### config.mk
export PLATFORM = ihp-sg13g2
export DESIGN_NAME = puf_meas_ctrl
export DESIGN_NICKNAME = d
export VERILOG_FILES = /design/src/rtl/puf_meas_ctrl.sv
export SDC_FILE = /design/constraint.sdc
export NUM_CORES = 1
export LEC_CHECK = 0
export BUFFER_PORTS_ARGS = -buffer_cell sg13g2_buf_4
export CAP_MARGIN = 0
export CORE_MARGIN = 24
export CORE_UTILIZATION = 49
export DETAILED_ROUTE_END_ITERATION = 12
export PLACE_DENSITY_LB_ADDON = 0.3
export SYNTH_ARGS = -nofsm -noshare
export SYNTH_HDL_FRONTEND = slang
export SYNTH_SLANG_ARGS = --single-unit
### constraint.sdc
create_clock -name clk -period 2.14 [get_ports clk]
set_input_delay 0.428 -clock clk [delete_from_list [all_inputs] [get_ports clk]]
set_output_delay 0.428 -clock clk [all_outputs]
set_load 0.02 [all_outputs]
### src/rtl/puf_meas_ctrl.sv
// puf_meas_ctrl: sequences one ring-oscillator measurement per response bit.
// For each bit it presents a challenge, clears the counters, opens the
// oscillator window, waits for the counters to settle, then compares counts.
// Collected bits leave as one word on a valid/ready handshake.
//
// Handshake: resp is transferred on a clock edge where resp_valid and
// resp_ready are both high. resp_valid stays high with resp stable until
// that edge and does not depend on resp_ready.
//
// Registered outputs (osc_en, cnt_clr, resp_valid) are computed from the
// current state and registered, so they trail the state register by one
// cycle. As a result, an accepted start at cycle 0 shows cnt_clr at cycle 1.
module puf_meas_ctrl #(
    parameter int CNT_W   = 8,
    parameter int CHAL_W  = 5,
    parameter int NBITS   = 8,
    parameter int WIN_CYC = 256,
    parameter int SETTLE  = 4
) (
    input  logic              clk,
    input  logic              rst_n,
    input  logic              start,
    input  logic [CHAL_W-1:0] chal_base,
    input  logic [CNT_W-1:0]  cnt_a,
    input  logic [CNT_W-1:0]  cnt_b,
    output logic              osc_en,
    output logic              cnt_clr,
    output logic [CHAL_W-1:0] chal,
    output logic              busy,
    output logic [NBITS-1:0]  resp,
    output logic              resp_valid,
    input  logic              resp_ready,
    output logic [3:0]        tie_cnt,
    output logic [2:0]        dbg_state
);

    localparam int PH_W  = $clog2(WIN_CYC + SETTLE + 2) + 1;
    localparam int IDX_W = (NBITS > 1) ? $clog2(NBITS) : 1;

    typedef enum logic [2:0] {
        S_IDLE   = 3'd0,
        S_CLEAR  = 3'd1,
        S_RUN    = 3'd2,
        S_SETTLE = 3'd3,
        S_SAMPLE = 3'd4,
        S_DONE   = 3'd5
    } state_t;

    state_t            r_state;
    state_t            w_next;
    logic [PH_W-1:0]   r_ph;
    logic [IDX_W-1:0]  r_idx;
    logic [CHAL_W-1:0] r_base;
    logic [CHAL_W-1:0] r_chal;
    logic [NBITS-1:0]  r_resp;
    logic [3:0]        r_tie;
    logic              r_osc_en;
    logic              r_cnt_clr;
    logic              r_resp_valid;
    logic              w_osc_en;
    logic              w_cnt_clr;
    logic              w_resp_valid;
    logic              w_last_bit;
    logic              w_accept;

    assign w_last_bit = (r_idx == IDX_W'(NBITS - 1));
    assign w_accept   = (r_state == S_IDLE) && start;

    // State register plus the per-state cycle counter (restarts on every state change).
    always_ff @(posedge clk) begin
        if (rst_n) begin
            r_state <= S_IDLE;
            r_ph    <= '0;
        end else begin
            r_state <= w_next;
            r_ph    <= (w_next != r_state) ? '0 : r_ph + 1'b1;
        end
    end

    // Next-state selection; each timed state leaves on its last counted cycle.
    always_comb begin
        w_next = r_state;
        case (r_state)
            S_IDLE:   if (start) w_next = S_CLEAR;
            S_CLEAR:  if (r_ph == PH_W'(1)) w_next = S_RUN;
            S_RUN:    if (r_ph == PH_W'(WIN_CYC - 1)) w_next = S_SETTLE;
            S_SETTLE: if (r_ph == PH_W'(SETTLE - 1)) w_next = S_SAMPLE;
            S_SAMPLE: w_next = w_last_bit ? S_DONE : S_CLEAR;
            S_DONE:   if (r_resp_valid && resp_ready) w_next = S_IDLE;
            default:  w_next = S_IDLE;
        endcase
    end

    // Output decode from the current state; valid drops right after the transfer edge.
    always_comb begin
        w_osc_en     = (r_state == S_RUN);
        w_cnt_clr    = (r_state == S_CLEAR);
        w_resp_valid = (r_state == S_DONE) && !(r_resp_valid && resp_ready);
    end

    // Output registers, challenge generation and response/tie collection.
    always_ff @(posedge clk) begin
        if (rst_n) begin
            r_osc_en     <= 1'b0;
            r_cnt_clr    <= 1'b0;
            r_resp_valid <= 1'b0;
            r_idx        <= '0;
            r_base       <= '0;
            r_chal       <= '0;
            r_resp       <= '0;
            r_tie        <= '0;
        end else begin
            r_osc_en     <= w_osc_en;
            r_cnt_clr    <= w_cnt_clr;
            r_resp_valid <= w_resp_valid;
            if (w_accept) begin
                r_base <= chal_base;
                r_chal <= chal_base;
                r_idx  <= '0;
                r_resp <= '0;
                r_tie  <= '0;
            end else if (r_state == S_SAMPLE) begin
                r_resp[r_idx] <= (cnt_a > cnt_b);
                if ((cnt_a == cnt_b) && (r_tie != 4'hF)) begin
                    r_tie <= r_tie + 4'd1;
                end
                if (!w_last_bit) begin
                    r_idx  <= r_idx + 1'b1;
                    r_chal <= r_base + CHAL_W'(r_idx + 1'b1);
                end
            end
        end
    end

    assign osc_en     = r_osc_en;
    assign cnt_clr    = r_cnt_clr;
    assign resp_valid = r_resp_valid;
    assign chal       = r_chal;
    assign resp       = r_resp;
    assign tie_cnt    = r_tie;
    assign busy       = (r_state != S_IDLE);
    assign dbg_state  = r_state;

endmodule

### ihp-sg13g2_excerpts/config.mk
# From ihp-sg13g2/config.mk (excerpt)
# The design's config.mk overrides what is set with ?=.
export DONT_USE_CELLS += \
sg13g2_lgcp_1 \
sg13g2_sighold \
sg13g2_slgcp_1 \
sg13g2_dfrbp_2
export IO_PLACER_V ?= Metal2
export IO_PLACER_H ?= Metal3
export MIN_ROUTING_LAYER    ?= Metal2
export MAX_ROUTING_LAYER    ?= Metal5
### ihp-sg13g2_excerpts/tech.lef
# From ihp-sg13g2/lef/sg13g2_tech.lef (excerpt)
LAYER Metal2
  TYPE ROUTING ;
  DIRECTION VERTICAL ;
  PITCH 0.48 ;
  WIDTH 0.20 ;
END Metal2
LAYER Metal3
  TYPE ROUTING ;
  DIRECTION HORIZONTAL ;
  PITCH 0.42 ;
  WIDTH 0.20 ;
END Metal3
LAYER Metal4
  TYPE ROUTING ;
  DIRECTION VERTICAL ;
  PITCH 0.48 ;
  WIDTH 0.20 ;
END Metal4
LAYER Metal5
  TYPE ROUTING ;
  DIRECTION HORIZONTAL ;
  PITCH 0.42 ;
  WIDTH 0.20 ;
END Metal5
# From ihp-sg13g2/lef/sg13g2_stdcell.lef (excerpt)
SITE CoreSite
  CLASS CORE ;
  SIZE 0.48 BY 3.78 ;
END CoreSite
### ihp-sg13g2_excerpts/setRC.tcl
# From ihp-sg13g2/setRC.tcl (excerpt)
# Resistance in kohm and capacitance in pF, per um of wire. Final timing uses extracted values instead.
set_layer_rc -layer Metal2 -resistance 2.53519E-03 -capacitance 1.69121E-04
set_layer_rc -layer Metal3 -resistance 1.54329E-03 -capacitance 1.82832E-04
set_layer_rc -layer Metal4 -resistance 6.31424E-04 -capacitance 1.66454E-04
set_layer_rc -layer Metal5 -resistance 6.84051E-04 -capacitance 8.57431E-05
set_wire_rc -signal -resistance 2.07259E-03 -capacitance 1.73072E-04
set_wire_rc -clock -resistance 2.48603E-03 -capacitance 1.44812E-04
### ihp-sg13g2_excerpts/cells.lib
/* Parts of the Liberty data used for synthesis and timing (excerpt, values as in the source).
   Cells: for some kinds of gate, the type with the most instances after synthesis (run 1). It also
   covers part of the worst setup path after layout (run 1). Some of that path's arcs have their
   delay table, with only the index points near the path's slews and loads. Of an arc's conditions,
   only those that set its delay on the path are kept. Everything else is left out. */
/* ihp-sg13g2/lib/sg13g2_stdcell_typ_1p20V_25C.lib */
library (sg13g2_stdcell_typ_1p20V_25C) {
  delay_model : table_lookup;
  capacitive_load_unit (1,pf);
  leakage_power_unit : "1pW";
  time_unit : "1ns";
  voltage_unit : "1V";
  nom_temperature : 25;
  nom_voltage : 1.2;
  operating_conditions (sg13g2_stdcell_typ_1p20V_25C) {
    process : 1;
    temperature : 25;
    voltage : 1.2;
  }
  lu_table_template (TIMING_DELAY_7x7ds1) {
    variable_1 : input_net_transition;
    variable_2 : total_output_net_capacitance;
  }
  cell (sg13g2_buf_1) {
    area : 7.2576;
    pin (X) {
      direction : "output";
      function : "A";
      max_capacitance : 0.3;
      timing () {
        related_pin : "A";
        timing_sense : positive_unate;
        timing_type : combinational;
        cell_fall (TIMING_DELAY_7x7ds1) {
          index_1 ("0.0186, 0.0966, 0.174");
          index_2 ("0.001, 0.0234, 0.039");
          values ( \
            "0.0526983, 0.107891, 0.142774", \
            "0.0854813, 0.142136, 0.177085", \
            "0.105421, 0.163464, 0.198522" \
          );
        }
      }
    }
    pin (A) {
      direction : "input";
      capacitance : 0.00226339;
    }
  }
  cell (sg13g2_dfrbpq_1) {
    area : 48.9888;
    cell_leakage_power : 510.516;
    pin (Q) {
      direction : "output";
      function : "IQ";
      max_capacitance : 0.3;
      timing () {
        related_pin : "CLK";
        timing_sense : non_unate;
        timing_type : rising_edge;
        cell_rise (TIMING_DELAY_7x7ds1) {
          index_1 ("0.0186, 0.0966, 0.174");
          index_2 ("0.001, 0.0234");
          values ( \
            "0.156312, 0.221556", \
            "0.193883, 0.259702", \
            "0.219552, 0.28525" \
          );
        }
      }
    }
    pin (CLK) {
      direction : "input";
      capacitance : 0.00276968;
    }
    pin (D) {
      direction : "input";
      capacitance : 0.00141962;
    }
    pin (RESET_B) {
      direction : "input";
      capacitance : 0.00508666;
    }
    ff (IQ,IQN) {
      clear : "RESET_B'";
      clocked_on : "CLK";
      next_state : "D";
    }
  }
  cell (sg13g2_nand2_1) {
    area : 7.2576;
    cell_leakage_power : 81.2456;
    pin (Y) {
      direction : "output";
      function : "!(A*B)";
      max_capacitance : 0.3;
    }
    pin (A) {
      direction : "input";
      capacitance : 0.00288593;
    }
    pin (B) {
      direction : "input";
      capacitance : 0.00297812;
    }
  }
  cell (sg13g2_nand3_1) {
    area : 9.072;
    pin (Y) {
      direction : "output";
      function : "!(A*B*C)";
      max_capacitance : 0.3;
      timing () {
        related_pin : "A";
        timing_sense : negative_unate;
        timing_type : combinational;
        cell_fall (TIMING_DELAY_7x7ds1) {
          index_1 ("0.0966, 0.174, 0.3294");
          index_2 ("0.001, 0.0234");
          values ( \
            "0.0694206, 0.217081", \
            "0.0856332, 0.252329", \
            "0.108146, 0.311207" \
          );
        }
      }
    }
    pin (A) {
      direction : "input";
      capacitance : 0.00287977;
    }
    pin (B) {
      direction : "input";
      capacitance : 0.00300949;
    }
    pin (C) {
      direction : "input";
      capacitance : 0.00297917;
    }
  }
  cell (sg13g2_nor2_1) {
    area : 7.2576;
    cell_leakage_power : 82.9235;
    pin (Y) {
      direction : "output";
      function : "!(A+B)";
      max_capacitance : 0.3;
      timing () {
        related_pin : "A";
        timing_sense : negative_unate;
        timing_type : combinational;
        cell_rise (TIMING_DELAY_7x7ds1) {
          index_1 ("0.0186, 0.0966, 0.174");
          index_2 ("0.001, 0.0234");
          values ( \
            "0.0419479, 0.172917", \
            "0.0656106, 0.20404", \
            "0.078468, 0.231196" \
          );
        }
      }
    }
    pin (A) {
      direction : "input";
      capacitance : 0.00304068;
    }
    pin (B) {
      direction : "input";
      capacitance : 0.00291906;
    }
  }
  cell (sg13g2_o21ai_1) {
    area : 9.072;
    pin (Y) {
      direction : "output";
      function : "!((A1+A2)*B1)";
      max_capacitance : 0.3;
      timing () {
        related_pin : "B1";
        timing_sense : negative_unate;
        timing_type : combinational;
        when : "(!A1 * A2)";
        cell_rise (TIMING_DELAY_7x7ds1) {
          index_1 ("0.0186, 0.0966, 0.174");
          index_2 ("0.001, 0.0234");
          values ( \
            "0.0262113, 0.103863", \
            "0.049992, 0.147256", \
            "0.0625123, 0.18345" \
          );
        }
      }
    }
    pin (A1) {
      direction : "input";
      capacitance : 0.00337155;
    }
    pin (A2) {
      direction : "input";
      capacitance : 0.0033406;
    }
    pin (B1) {
      direction : "input";
      capacitance : 0.00320963;
    }
  }
}
# The excerpt's cells in the synthesized netlist (run 1)

Instances and area:

| cell             | number | total area (µm²) |
|---|---|---|
| dfrbpq_1         | 41     | 2008.5 |
| nand2_1          | 29     | 210.5 |
| nor2_1           | 27     | 196.0 |
| o21ai_1          | 21     | 190.5 |
| nand3_1          | 15     | 136.1 |
| buf_1            | 4      | 29.0 |
| other types (27) | 134    | 1514.9 |
| all cells        | 271    | 4285.5 |

# Cell delays on the worst setup path of the routed design (run 1)

With extracted wires. A load is pins plus wire; the timer also models wire resistance, so a delay can differ from the table's value at that load.

Path type: register to register
Launch clock arrival: 0.2217 ns

Arc by arc:

| cell     | arc      | edges        | wire delay to the input (ns) | slew at the input (ns) | fanout | load (pF) | arc delay (ns) | arrival at the output (ns) |
|---|---|---|---|---|---|---|---|---|
| dfrbpq_1 | CLK -> Q | rise -> rise | 0.0000                       | 0.0417                 | 2      | 0.0071    | 0.1852         | 0.4069 |
| buf_1    | A -> X   | rise -> rise | 0.0000                       | 0.0390                 | 8      | 0.0323    | 0.1488         | 0.5557 |
| buf_1    | A -> X   | rise -> rise | 0.0005                       | 0.1372                 | 6      | 0.0247    | 0.1642         | 0.7204 |
| nand3_1  | A -> Y   | rise -> fall | 0.0002                       | 0.1075                 | 1      | 0.0037    | 0.0896         | 0.8102 |
| o21ai_1  | B1 -> Y  | fall -> rise | 0.0000                       | 0.0684                 | 1      | 0.0042    | 0.0542         | 0.8644 |
| o21ai_1  | A2 -> Y  | rise -> fall | 0.0000                       | 0.0840                 | 1      | 0.0051    | 0.0777         | 0.9421 |
| a22oi_1  | A2 -> Y  | fall -> rise | 0.0000                       | 0.0514                 | 2      | 0.0116    | 0.1363         | 1.0785 |
| mux2_1   | S -> X   | rise -> fall | 0.0002                       | 0.1342                 | 4      | 0.0172    | 0.2298         | 1.3085 |
| buf_1    | A -> X   | fall -> fall | 0.0002                       | 0.0774                 | 7      | 0.0316    | 0.1517         | 1.4604 |
| nor2_1   | A -> Y   | fall -> rise | 0.0005                       | 0.1039                 | 1      | 0.0063    | 0.0997         | 1.5605 |

Data arrival time: 1.5606 ns
Required time: 2.2376 ns
Setup slack: 0.6770 ns

==> flow_summary.yaml, run 1 <==
cells_and_area:
  multiInputGateArea_um2: 2059
  nets: 396
  fin_util: 0.6370
  layout-drive-gt1-share: 0.1782
  regArea_um2: 2009
  finalNonFillerCells: 376
  areaGrowthSynthToFinish_pct: 25.57
  fillerInstances: 439
  insertedDiodeCount: 0
timing:
  grt_setup_unrepaired: "false"
  clock.fmax_ghz: 0.6835
  tightestPinTransition_ps: 374.1
  timing.setup.tns_ps: 0
  setup_violations: 0
  pins_over_their_fanout_limit: 0
  final-max-slew-violation-count: 0
  timing.max_slew.rel_slack: 0.8508
  finalWorstPathRequiredPeriod_ps: 1463
  finClkSkew_ps: 3.415
  hold_violations: 0
  layout_worst_path_cycle_share: 0.6836
logic_synthesis:
  yosys.area_share.simple: 0.2824
  synth.mux.area_fraction: 0.01270
  synthXorXnorAreaFrac: 0.07452
  synth_sequential_area_ratio: 0.4687
  synth.avg_cell_area_um2: 15.81
  flip_flop_and_latch_count_after_synthesis: 41
  syn_area_um2: 4286
  post_synthesis_compound_gate_area_fraction: 0.1109
  yosys.area.top_type: "dfrbpq_1"
  yosys.area.top_type_share: 0.4687
  netlist-cell-type-count: 33
  synth.yosys.warnings: 1
  combinational_family_with_the_most_area_after_synthesis: "simple AND/OR/NAND/NOR gates"
  syn_inst: 271
  netlist_top_cells_area: "dfrbpq_1 (47%), nand2_1 (4.9%), nor2_1 (4.6%)"
clock_tree:
  cts.root.buffer_cell: "buf_4"
  postCtsResizedCells: 0
  cts.sinks: 41
  path_clk_slew_ps: 40
  htree_num_levels: 3
  cts_hold_repair.buffers: 0
  cts_tree: "done"
  worst_skew_pair.late_latency_ps: 230
  cts_made_buffers: 9
  cts.path.max_buffers: 2
  cts_setup_buffers: 0
setup_path:
  start_kind: "register"
  path_class: "register to register"
  cp.required_ps: 2240
  cp_data_arrival_time_ps: 1560
  critPathCaptureType: "register"
  crit_path_max_fanout: 8
detailed_routing:
  detailedRoute.firstPassIterationCount: 4
  wl_metal4_um: 82
  drc_errors: 0
  wirelength_metal2_um: 4504
  finalWirelength_um: 7419
  route.detailed.wl_per_inst_um: 19.73
  detailedRoute.firstIterationViolations: 164
  route.metal3.wl_um: 2831
  post_detailed_route_via_to_cell_ratio: 5.226
  total_via_count_after_detailed_routing: 1965
  drtAntennaViolNets: 0
power_and_ir_drop:
  p_leak_nw: 220.5
  power_per_cell_area_nw_per_um2: 299.5
  power_mw: 1.612
  vdd_drop_max_mv: 2.571
floorplan:
  dieArea_um2: 20030
  die_y_um: 141.5
  chipWidth_um: 141.5
  std_cell_rows: 24
  tapCellCount: 0
  starting_density: 0.5073
  ios: 49
  placeableCoreArea_um2: 8448
global_route:
  grt-ovfl-total: 0
  grt_use_total: 0.05432
  grt_start_max_net_pins: 9
  grt_pass1_wl_um: 12290
  grt_pass1_vias: 2030
  grt_antenna_before_repair: 0
placement:
  place.port_buffers: 48
  dp.cells: 360
  gpl.final_weighted_congestion: 0.5219
  place_hpwl_um: 6011
job:
  timing.max_cap.violations: 0
outcome:
  status: "finished clean"
worst_hold_path:
  min_path_type: "register to register"
logic make-up (layout without fill, tap and decap cells):
family                 after synthesis  count (layout)
AND/OR/NAND/NOR                    133             133
AO/OA/AOI/OAI                       49              49
flip-flops                          41              41
XOR/XNOR                            22              22
buffers and inverters               22              87
multiplexers                         3               3
other                                1              41
per-layer routing:
layer / track usage / part of all wire / vias to the layer above
Metal5: 0 / 0 / -
Metal4: 0 / 0.011 / 0
Metal3: 0.07571 / 0.38 / 13
Metal2: 0.1507 / 0.61 / 832
Metal1: - / - / 1120
state kept, by name, indices dropped and copies added (netlist names):
name and count:
tie_cnt 4, r_ph 10, r_base 5, resp_valid 1, resp 8, chal 5
r_idx 3, dbg_state 3, osc_en 1, cnt_clr 1
layout make-up:
cell class	count	share of cell area
repair buffers	62	0.1483
inverters	9	0.009103
clock inverters	7	0.007080
multi-input cells	207	0.3827
clock buffers	9	0.02428
tie cells	41	0.05529
flip-flops and latches	41	0.3732
path summary, 6_finish.rpt:
path                                start  slack, ps  cells past startpoint              endpoint
setup reg to reg  dbg_state[2]$_SDFF_PP0_        680                      9    r_ph[3]$_SDFF_PP0_
setup / recovery  dbg_state[2]$_SDFF_PP0_        680                      9    r_ph[3]$_SDFF_PP0_
hold reg to reg      resp[2]$_SDFFE_PP0P_        300                      2  resp[2]$_SDFFE_PP0P_
hold / removal       resp[2]$_SDFFE_PP0P_        300                      2  resp[2]$_SDFFE_PP0P_
layout by cell type, fill, tap and decap left out:
master and n:
nor3_2 1, buf_1 14, mux2_1 3, xor2_1 12, o21ai_1 21, inv_1 16, and2_1 8, xnor2_1 10
nand2b_1 7, nand2_2 1, or3_2 4, dfrbpq_1 41, nand2_1 29, or2_1 1, a22oi_1 3, and3_2 1
nor4_2 2, nand3b_1 4, nor2_1 27, nand4_1 7, and4_1 3, nor3_1 9, a221oi_1 1, a21oi_1 19
nor2b_1 13, nor4_1 1, buf_4 57, tiehi 41, a21oi_2 1, nand3_1 15, a21o_1 4
worst max-delay path: stages (launching register included):
cell,delay [ps]
dfrbpq_1,190
buf_1,150
buf_1,160
nand3_1,90
o21ai_1,50
o21ai_1,80
a22oi_1,140
mux2_1,230
buf_1,150
nor2_1,100
through the flow:
step | worst slack (ps) | hold slack, ps | area, um^2
2_1_floorplan | 746.7 | 287.6 | 4576
3_3_place_gp | 612.3 | 281.9 | 5213
3_5_place_dp | 591.1 | 284.9 | 5213
4_1_cts | 657.6 | 298.6 | 5382
5_1_grt | 505.5 | 315.2 | 5382
6_report | 677.0 | 297.9 | 5382
power breakdown:
part | internal (mW) | switching [mW]
registers | 1.07 | 0.0147
clock network | 0.164 | 0.180
logic | 0.0865 | 0.0980
cell usage after synthesis:
| cell | number |
|---|---|
| nor3_2 | 1 |
| a21oi_1 | 19 |
| a21o_1 | 4 |
| a22oi_1 | 3 |
| and4_1 | 3 |
| nor3_1 | 9 |
| nor2_1 | 27 |
| a221oi_1 | 1 |
| and3_2 | 1 |
| o21ai_1 | 21 |
| nand3b_1 | 4 |
| or2_1 | 1 |
| nand2_1 | 29 |
| nor2b_1 | 13 |
| a21oi_2 | 1 |
| tiehi | 1 |
| inv_1 | 9 |
| nand2_2 | 1 |
| xor2_1 | 12 |
| nand3_1 | 15 |
| and2_1 | 8 |
| nor4_2 | 2 |
| xnor2_1 | 10 |
| nand4_1 | 7 |
| nor4_1 | 1 |
| mux2_1 | 3 |
| buf_4 | 4 |
| nand2b_1 | 7 |
| buf_8 | 2 |
| buf_1 | 4 |
| buf_2 | 3 |
| dfrbpq_1 | 41 |
| or3_2 | 4 |
Power figures use the tool's default switching activity.
==> inputs of run 2 (changes only) <==
==> constraint.sdc (replaced) <==
create_clock -name clk -period 1.35 [get_ports clk]
set_input_delay 0.27 -clock clk [delete_from_list [all_inputs] [get_ports clk]]
set_output_delay 0.27 -clock clk [all_outputs]
set_load 0.02 [all_outputs]
==> run 2 against run 1 <==
  * Combinational power is 70% higher
  * Critical path type unchanged
  * Final cell count is 2.1% higher
  * Via count is 3.4% higher
  * Register-to-register slack worse by 570 ps
  * Total power is 60% higher
  * Worst setup slack worse by 570 ps
==> flow_summary.yaml, run 2 (synthesis results as in run 1) <==
outcome:
  status: "finished clean"
detailed_routing:
  detailedRoute.firstIterationViolations: 191
  post_detailed_route_via_to_cell_ratio: 5.289
  finalWirelength_um: 7655
  drc_errors: 0
  wl_metal4_um: 203
  route.detailed.wl_per_inst_um: 19.93
  drtAntennaViolNets: 0
  total_via_count_after_detailed_routing: 2031
  detailedRoute.firstPassIterationCount: 4
  route.metal3.wl_um: 2896
  wirelength_metal2_um: 4555
timing:
  pins_over_their_fanout_limit: 0
  setup_violations: 0
  grt_setup_unrepaired: "false"
  hold_violations: 0
  timing.setup.tns_ps: 0
  tightestPinTransition_ps: 369.7
  finalWorstPathRequiredPeriod_ps: 1241
  timing.max_slew.rel_slack: 0.8526
  layout_worst_path_cycle_share: 0.9194
  clock.fmax_ghz: 0.8057
  finClkSkew_ps: 5.442
  final-max-slew-violation-count: 0
setup_path:
  worst_setup_path_startpoint: "r_ph[2]$_SDFF_PP0_"
  critical-path-top-delay-family: "simple AND/OR/NAND/NOR gates"
  crit_path_top_delay_cell: "and4_2"
  path_class: "register to register"
  cp.required_ps: 1450
  cp_data_arrival_time_ps: 1350
  start_kind: "register"
  critPathCaptureType: "register"
  path_cells: "nor3_1 -> and4_2 -> o21ai_1 -> a22oi_1 -> mux2_1 -> buf_4 -> nor2_1"
  critPathBufInv: 1
  critPathMaxStageDelay_ps: 230
  r2r-start: "r_ph[2]$_SDFF_PP0_"
  crit_path_max_fanout: 8
floorplan:
  ios: 49
  chipWidth_um: 141.5
  tapCellCount: 0
  dieArea_um2: 20030
  die_y_um: 141.5
  starting_density: 0.5073
  std_cell_rows: 24
  placeableCoreArea_um2: 8448
job:
  timing.max_cap.violations: 0
power_and_ir_drop:
  p_leak_nw: 209.3
  power_per_cell_area_nw_per_um2: 470.0
  p_int_mw: 2.108
  seqPwrFrac: 0.666
  vdd_drop_max_mv: 3.747
  switching_power_uw: 472.5
  comb_pwr_share: 0.122
  proportion_of_power_drawn_by_the_clock_network: 0.212
  sw_frac_of_total: 0.1831
cells_and_area:
  top_register: "r_ph"
  nets: 404
  layout-drive-gt1-share: 0.1927
  most_common_cell_after_layout_fill_and_taps_aside: "buf_4"
  multiInputGateArea_um2: 2068
  commonest_cells_after_routing_fill_and_taps_aside: "buf_4 (58), tiehi (41), dfrbpq_1 (40)"
  regArea_um2: 2010
  areaGrowthSynthToFinish_pct: 28.11
  flip_flop_count_of_the_largest_register_after_layout: 10
  layout.cell_area.non_filler_um2: 5490
  fillerInstances: 464
  insertedDiodeCount: 0
clock_tree:
  htree_num_levels: 3
  cts_made_buffers: 9
  cts.sinks: 41
  cts_hold_repair.buffers: 0
  cts.path.max_buffers: 2
  cts.root.buffer_cell: "buf_4"
  cts_tree: "done"
  worst_skew_pair.late_latency_ps: 230
  path_clk_slew_ps: 40
placement:
  placed_cell_area_um2: 5280
  gpl.final_weighted_congestion: 0.5329
  place.port_buffers: 48
  place_hpwl_um: 6226
global_route:
  grt_pass1_wl_um: 12740
  grt-ovfl-total: 0
  grt_antenna_before_repair: 0
  grt_use_total: 0.05677
  grt_pass1_vias: 2096
  grt_start_max_net_pins: 9
worst_hold_path:
  min_path_type: "primary input to register"
  holdCritStartpoint: "rst_n"
-- run 2: area by class of cell --
cell class | count | area share
clock inverters | 7 | 0.006940
flip-flops and latches | 41 | 0.3662
repair buffers | 70 | 0.1633
clock buffers | 9 | 0.02379
inverters | 9 | 0.008923
multi-input cells | 207 | 0.3767
tie cells | 41 | 0.05420
-- run 2: path summary, 6_finish.rpt --
| check | slack, ps | depth (start not counted) | to |
|---|---|---|---|
| min | 200 | 2 | r_base[4]$_SDFFE_PP0P_ |
| min reg2reg | 290 | 2 | resp[0]$_SDFFE_PP0P_ |
| max reg2reg | 110 | 7 | r_ph[8]$_SDFF_PP0_ |
| max | 110 | 7 | r_ph[8]$_SDFF_PP0_ |
-- run 2: per-layer routing --
| layer | track usage | part of all wire | up-vias |
|---|---|---|---|
| Metal2 | 0.1591 | 0.60 | 844 |
| Metal5 | 0 | 0 | - |
| Metal1 | - | - | 1142 |
| Metal3 | 0.07732 | 0.38 | 45 |
| Metal4 | 0.0007031 | 0.027 | 0 |
-- run 2: metrics by stage --
stage	total power [mW]	setup WS, ps	util	std cells	hold WS (ps)
after floorplan	1.935	114.7	-	311	287.6
after global placement	2.041	68.35	0.6250	366	279.8
after detailed placement	2.049	40.39	0.6250	366	281.3
after CTS	2.600	14.55	0.6450	382	190.0
after global routing	2.693	11.28	0.6499	384	188.0
final	2.580	108.8	0.6499	384	199.3
-- run 2: power by group through the flow --
stage                     sequential [mW]  combinational, mW  clock (mW)
final                                1.72              0.315       0.548
after global routing                 1.72              0.353       0.620
after CTS                            1.72              0.313       0.572
after detailed placement             1.74              0.311           0
after global placement               1.74              0.305           0
after floorplan                      1.75              0.189           0
-- run 2: what timing repair did --
item / CTS / global route
setup buffers: 0 / 2
endpoints found under the setup margin: 0 / 17
resized for setup: 0 / 4
==> inputs of run 3 (changes only) <==
--- a/config.mk
+++ b/config.mk
@@ -5,6 +5,7 @@
 export SDC_FILE = /design/constraint.sdc
 export NUM_CORES = 1
 export LEC_CHECK = 0
+export ABC_AREA = 1
 export BUFFER_PORTS_ARGS = -buffer_cell sg13g2_buf_4
 export CAP_MARGIN = 0
 export CORE_MARGIN = 24
==> run 3 against run 2 <==
  * Wire length is 1.8% higher
  * Via count rose by 4.0%
  * Area after synthesis shrank 3.5%
  * Final area decreased by 2.1%
  * Combinational power is 16% higher
  * Utilization rose by 2.4 points
  * Worst setup slack gained 12 ps
  * Sequential share of layout area grew 0.76 points
  * Sequential cell count is the same
  * Clock power is 2% lower
  * Critical path type unchanged
  * Critical endpoint unchanged
  * Largest cell class is now sequential cells
==> flow_summary.yaml, run 3 <==
timing:
  setup_violations: 0
  grt_setup_unrepaired: "false"
  finClkSkew_ps: 4.726
  timing.setup.tns_ps: 0
  clock.fmax_ghz: 0.8139
  pins_over_their_fanout_limit: 0
  timing.max_slew.rel_slack: 0.9159
  final-max-slew-violation-count: 0
  postLayoutSetupSlackWorst_ps: 121.3
  tightestPinTransition_ps: 211.0
  finalWorstPathRequiredPeriod_ps: 1229
  hold_violations: 0
  layout_worst_path_cycle_share: 0.9101
job:
  timing.max_cap.violations: 0
floorplan:
  tapCellCount: 0
  ios: 49
  std_cell_rows: 23
  chipWidth_um: 139.9
  dieArea_um2: 19570
  placeableCoreArea_um2: 7971
  die_y_um: 139.9
  starting_density: 0.5190
placement:
  place_hpwl_um: 6391
  gpl.final_weighted_congestion: 0.5161
  setup_ws_pre_cts_ps: 31.64
  place.port_buffers: 48
  placed_cell_area_um2: 5151
logic_synthesis:
  flip_flop_and_latch_count_after_synthesis: 41
  top_cells_by_count_synth: "nand2_1 (42), dfrbpq_1 (41), a21oi_1 (35), inv_1 (35), nor2_1 (30)"
  yosys.area_share.simple: 0.2781
  yosys.area.top_type_share: 0.4855
  netlist_top_cells_area: "dfrbpq_1 (49%), a21oi_1 (7.7%), nand2_1 (7.4%)"
  synthFlopType: "dfrbpq_1"
  synthMostInstantiatedCell: "nand2_1"
  synthXorXnorAreaFrac: 0.03509
  syn_inst: 290
  combinational_family_with_the_most_area_after_synthesis: "simple AND/OR/NAND/NOR gates"
  yosys.area.top_type: "dfrbpq_1"
  syn_area_um2: 4137
  synth.avg_cell_area_um2: 14.26
  synth.mux.area_fraction: 0
  netlist-cell-type-count: 24
  synth_sequential_area_ratio: 0.4855
  synth.yosys.warnings: 1
  post_synthesis_compound_gate_area_fraction: 0.1351
global_route:
  grt_pass1_vias: 2099
  grt_start_max_net_pins: 9
  grt_antenna_before_repair: 0
  grt_use_total: 0.05714
  grt_pass1_wl_um: 12380
  grt-ovfl-total: 0
power_and_ir_drop:
  p_leak_nw: 185.3
  power_mw: 2.642
  power_per_cell_area_nw_per_um2: 491.5
  vdd_drop_max_mv: 2.279
cells_and_area:
  commonest_cells_after_routing_fill_and_taps_aside: "buf_4 (58), inv_1 (41), nand2_1 (41), dfrbpq_1 (41), tiehi (41)"
  layout.cell_area.non_filler_um2: 5374
  flip_flop_count_of_the_largest_register_after_layout: 10
  insertedDiodeCount: 0
  areaGrowthSynthToFinish_pct: 29.91
  layout-drive-gt1-share: 0.1847
  most_common_cell_after_layout_fill_and_taps_aside: "buf_4"
  nets: 426
  top_register: "r_ph"
clock_tree:
  htree_num_levels: 3
  path_clk_slew_ps: 50
  worst_skew_pair.late_latency_ps: 230
  cts_made_buffers: 9
  cts_hold_repair.buffers: 0
  cts.path.max_buffers: 2
  cts.root.buffer_cell: "buf_4"
  cts.sinks: 41
  cts_tree: "done"
setup_path:
  cp_data_arrival_time_ps: 1330
  path_class: "register to register"
  start_kind: "register"
  cp.required_ps: 1460
  crit_path_max_fanout: 7
  critPathCaptureType: "register"
worst_hold_path:
  min_path_type: "primary input to register"
detailed_routing:
  drtAntennaViolNets: 0
  detailedRoute.firstPassIterationCount: 4
  finalWirelength_um: 7790
  detailedRoute.firstIterationViolations: 135
  drc_errors: 0
  route.detailed.wl_per_inst_um: 19.19
  post_detailed_route_via_to_cell_ratio: 5.202
  total_via_count_after_detailed_routing: 2112
outcome:
  status: "finished clean"
## run 3: cell count changes in the layout (fill, tap and decap cells not counted), sizes merged, moves of 5 or more
cell / before / now
nand3: 15 / 10
and2: 8 / 2
a21oi: 20 / 35
xor2: 12 / 5
buf: 79 / 73
xnor2: 10 / 5
nor2b: 13 / 24
nor2: 27 / 33
inv: 16 / 43
nand2: 30 / 45
## run 3: routing by layer
metal / track usage / vias to the layer above / wire [um] / part of all wire
Metal3: 0.09129 / 35 / 3445 / 0.44
Metal5: 0 / - / 0 / 0
Metal4: 0 / 0 / 196 / 0.025
Metal2: 0.1431 / 914 / 4149 / 0.53
Metal1: - / 1163 / - / -
## run 3: final cells by class
cell class	count	area, um^2
fill	445	2596
sequential	41	2009
multi-input combinational	208	1876
timing repair buffer	64	823.7
tie	41	297.6
inverter	36	199.6
clock buffer	9	130.6
clock inverter	7	38.10
## run 3: final timing paths
path / startpoint / end / slack [ps] / depth (start not counted)
worst max register to register: r_ph[8]$_SDFF_PP0_ / r_ph[8]$_SDFF_PP0_ / 120 / 12
worst min-delay path: rst_n / dbg_state[2]$_SDFF_PP0_ / 190 / 2
worst max-delay path: r_ph[8]$_SDFF_PP0_ / r_ph[8]$_SDFF_PP0_ / 120 / 12
worst min register to register: chal[0]$_SDFFE_PP0P_ / chal[0]$_SDFFE_PP0P_ / 310 / 2
## run 3: power by group
group | switching [mW] | total, mW | internal (mW)
Sequential | 0.0262 | 1.74 | 1.71
Clock | 0.278 | 0.538 | 0.260
Combinational | 0.202 | 0.364 | 0.162
## run 3: per-stage QoR
step,hold WS (ps),util,std cells
after global placement,280.1,0.6463,386
after CTS,175.0,0.6679,402
after global routing,162.7,0.6743,406
after detailed placement,300.4,0.6463,386
final,191.0,0.6743,406
after floorplan,294.6,-,330
## run 3: logic make-up after synthesis
| logic type | Yosys count |
|---|---|
| AND/OR/NAND/NOR | 137 |
| AO/OA/AOI/OAI | 61 |
| flip-flops | 41 |
| buffers and inverters | 40 |
| XOR/XNOR | 10 |
| other | 1 |
## run 3: timing repair
action | CTS | global route
gates resized for setup | 1 | 6
setup buffers | 0 | 4
pin swaps | 0 | 1
endpoints found under the setup margin | 1 | 16
## run 3: critical path: stages (launching register included)
cell and delay (ps):
dfrbpq_1 220, nor2_2 80, nand2_1 70, nor2_2 90
nand2_2 70, nand2_1 40, nand2_1 70, nor2b_1 90
nand2_1 80, nand2_2 40, nand2_2 70, buf_4 110
nor2b_1 60
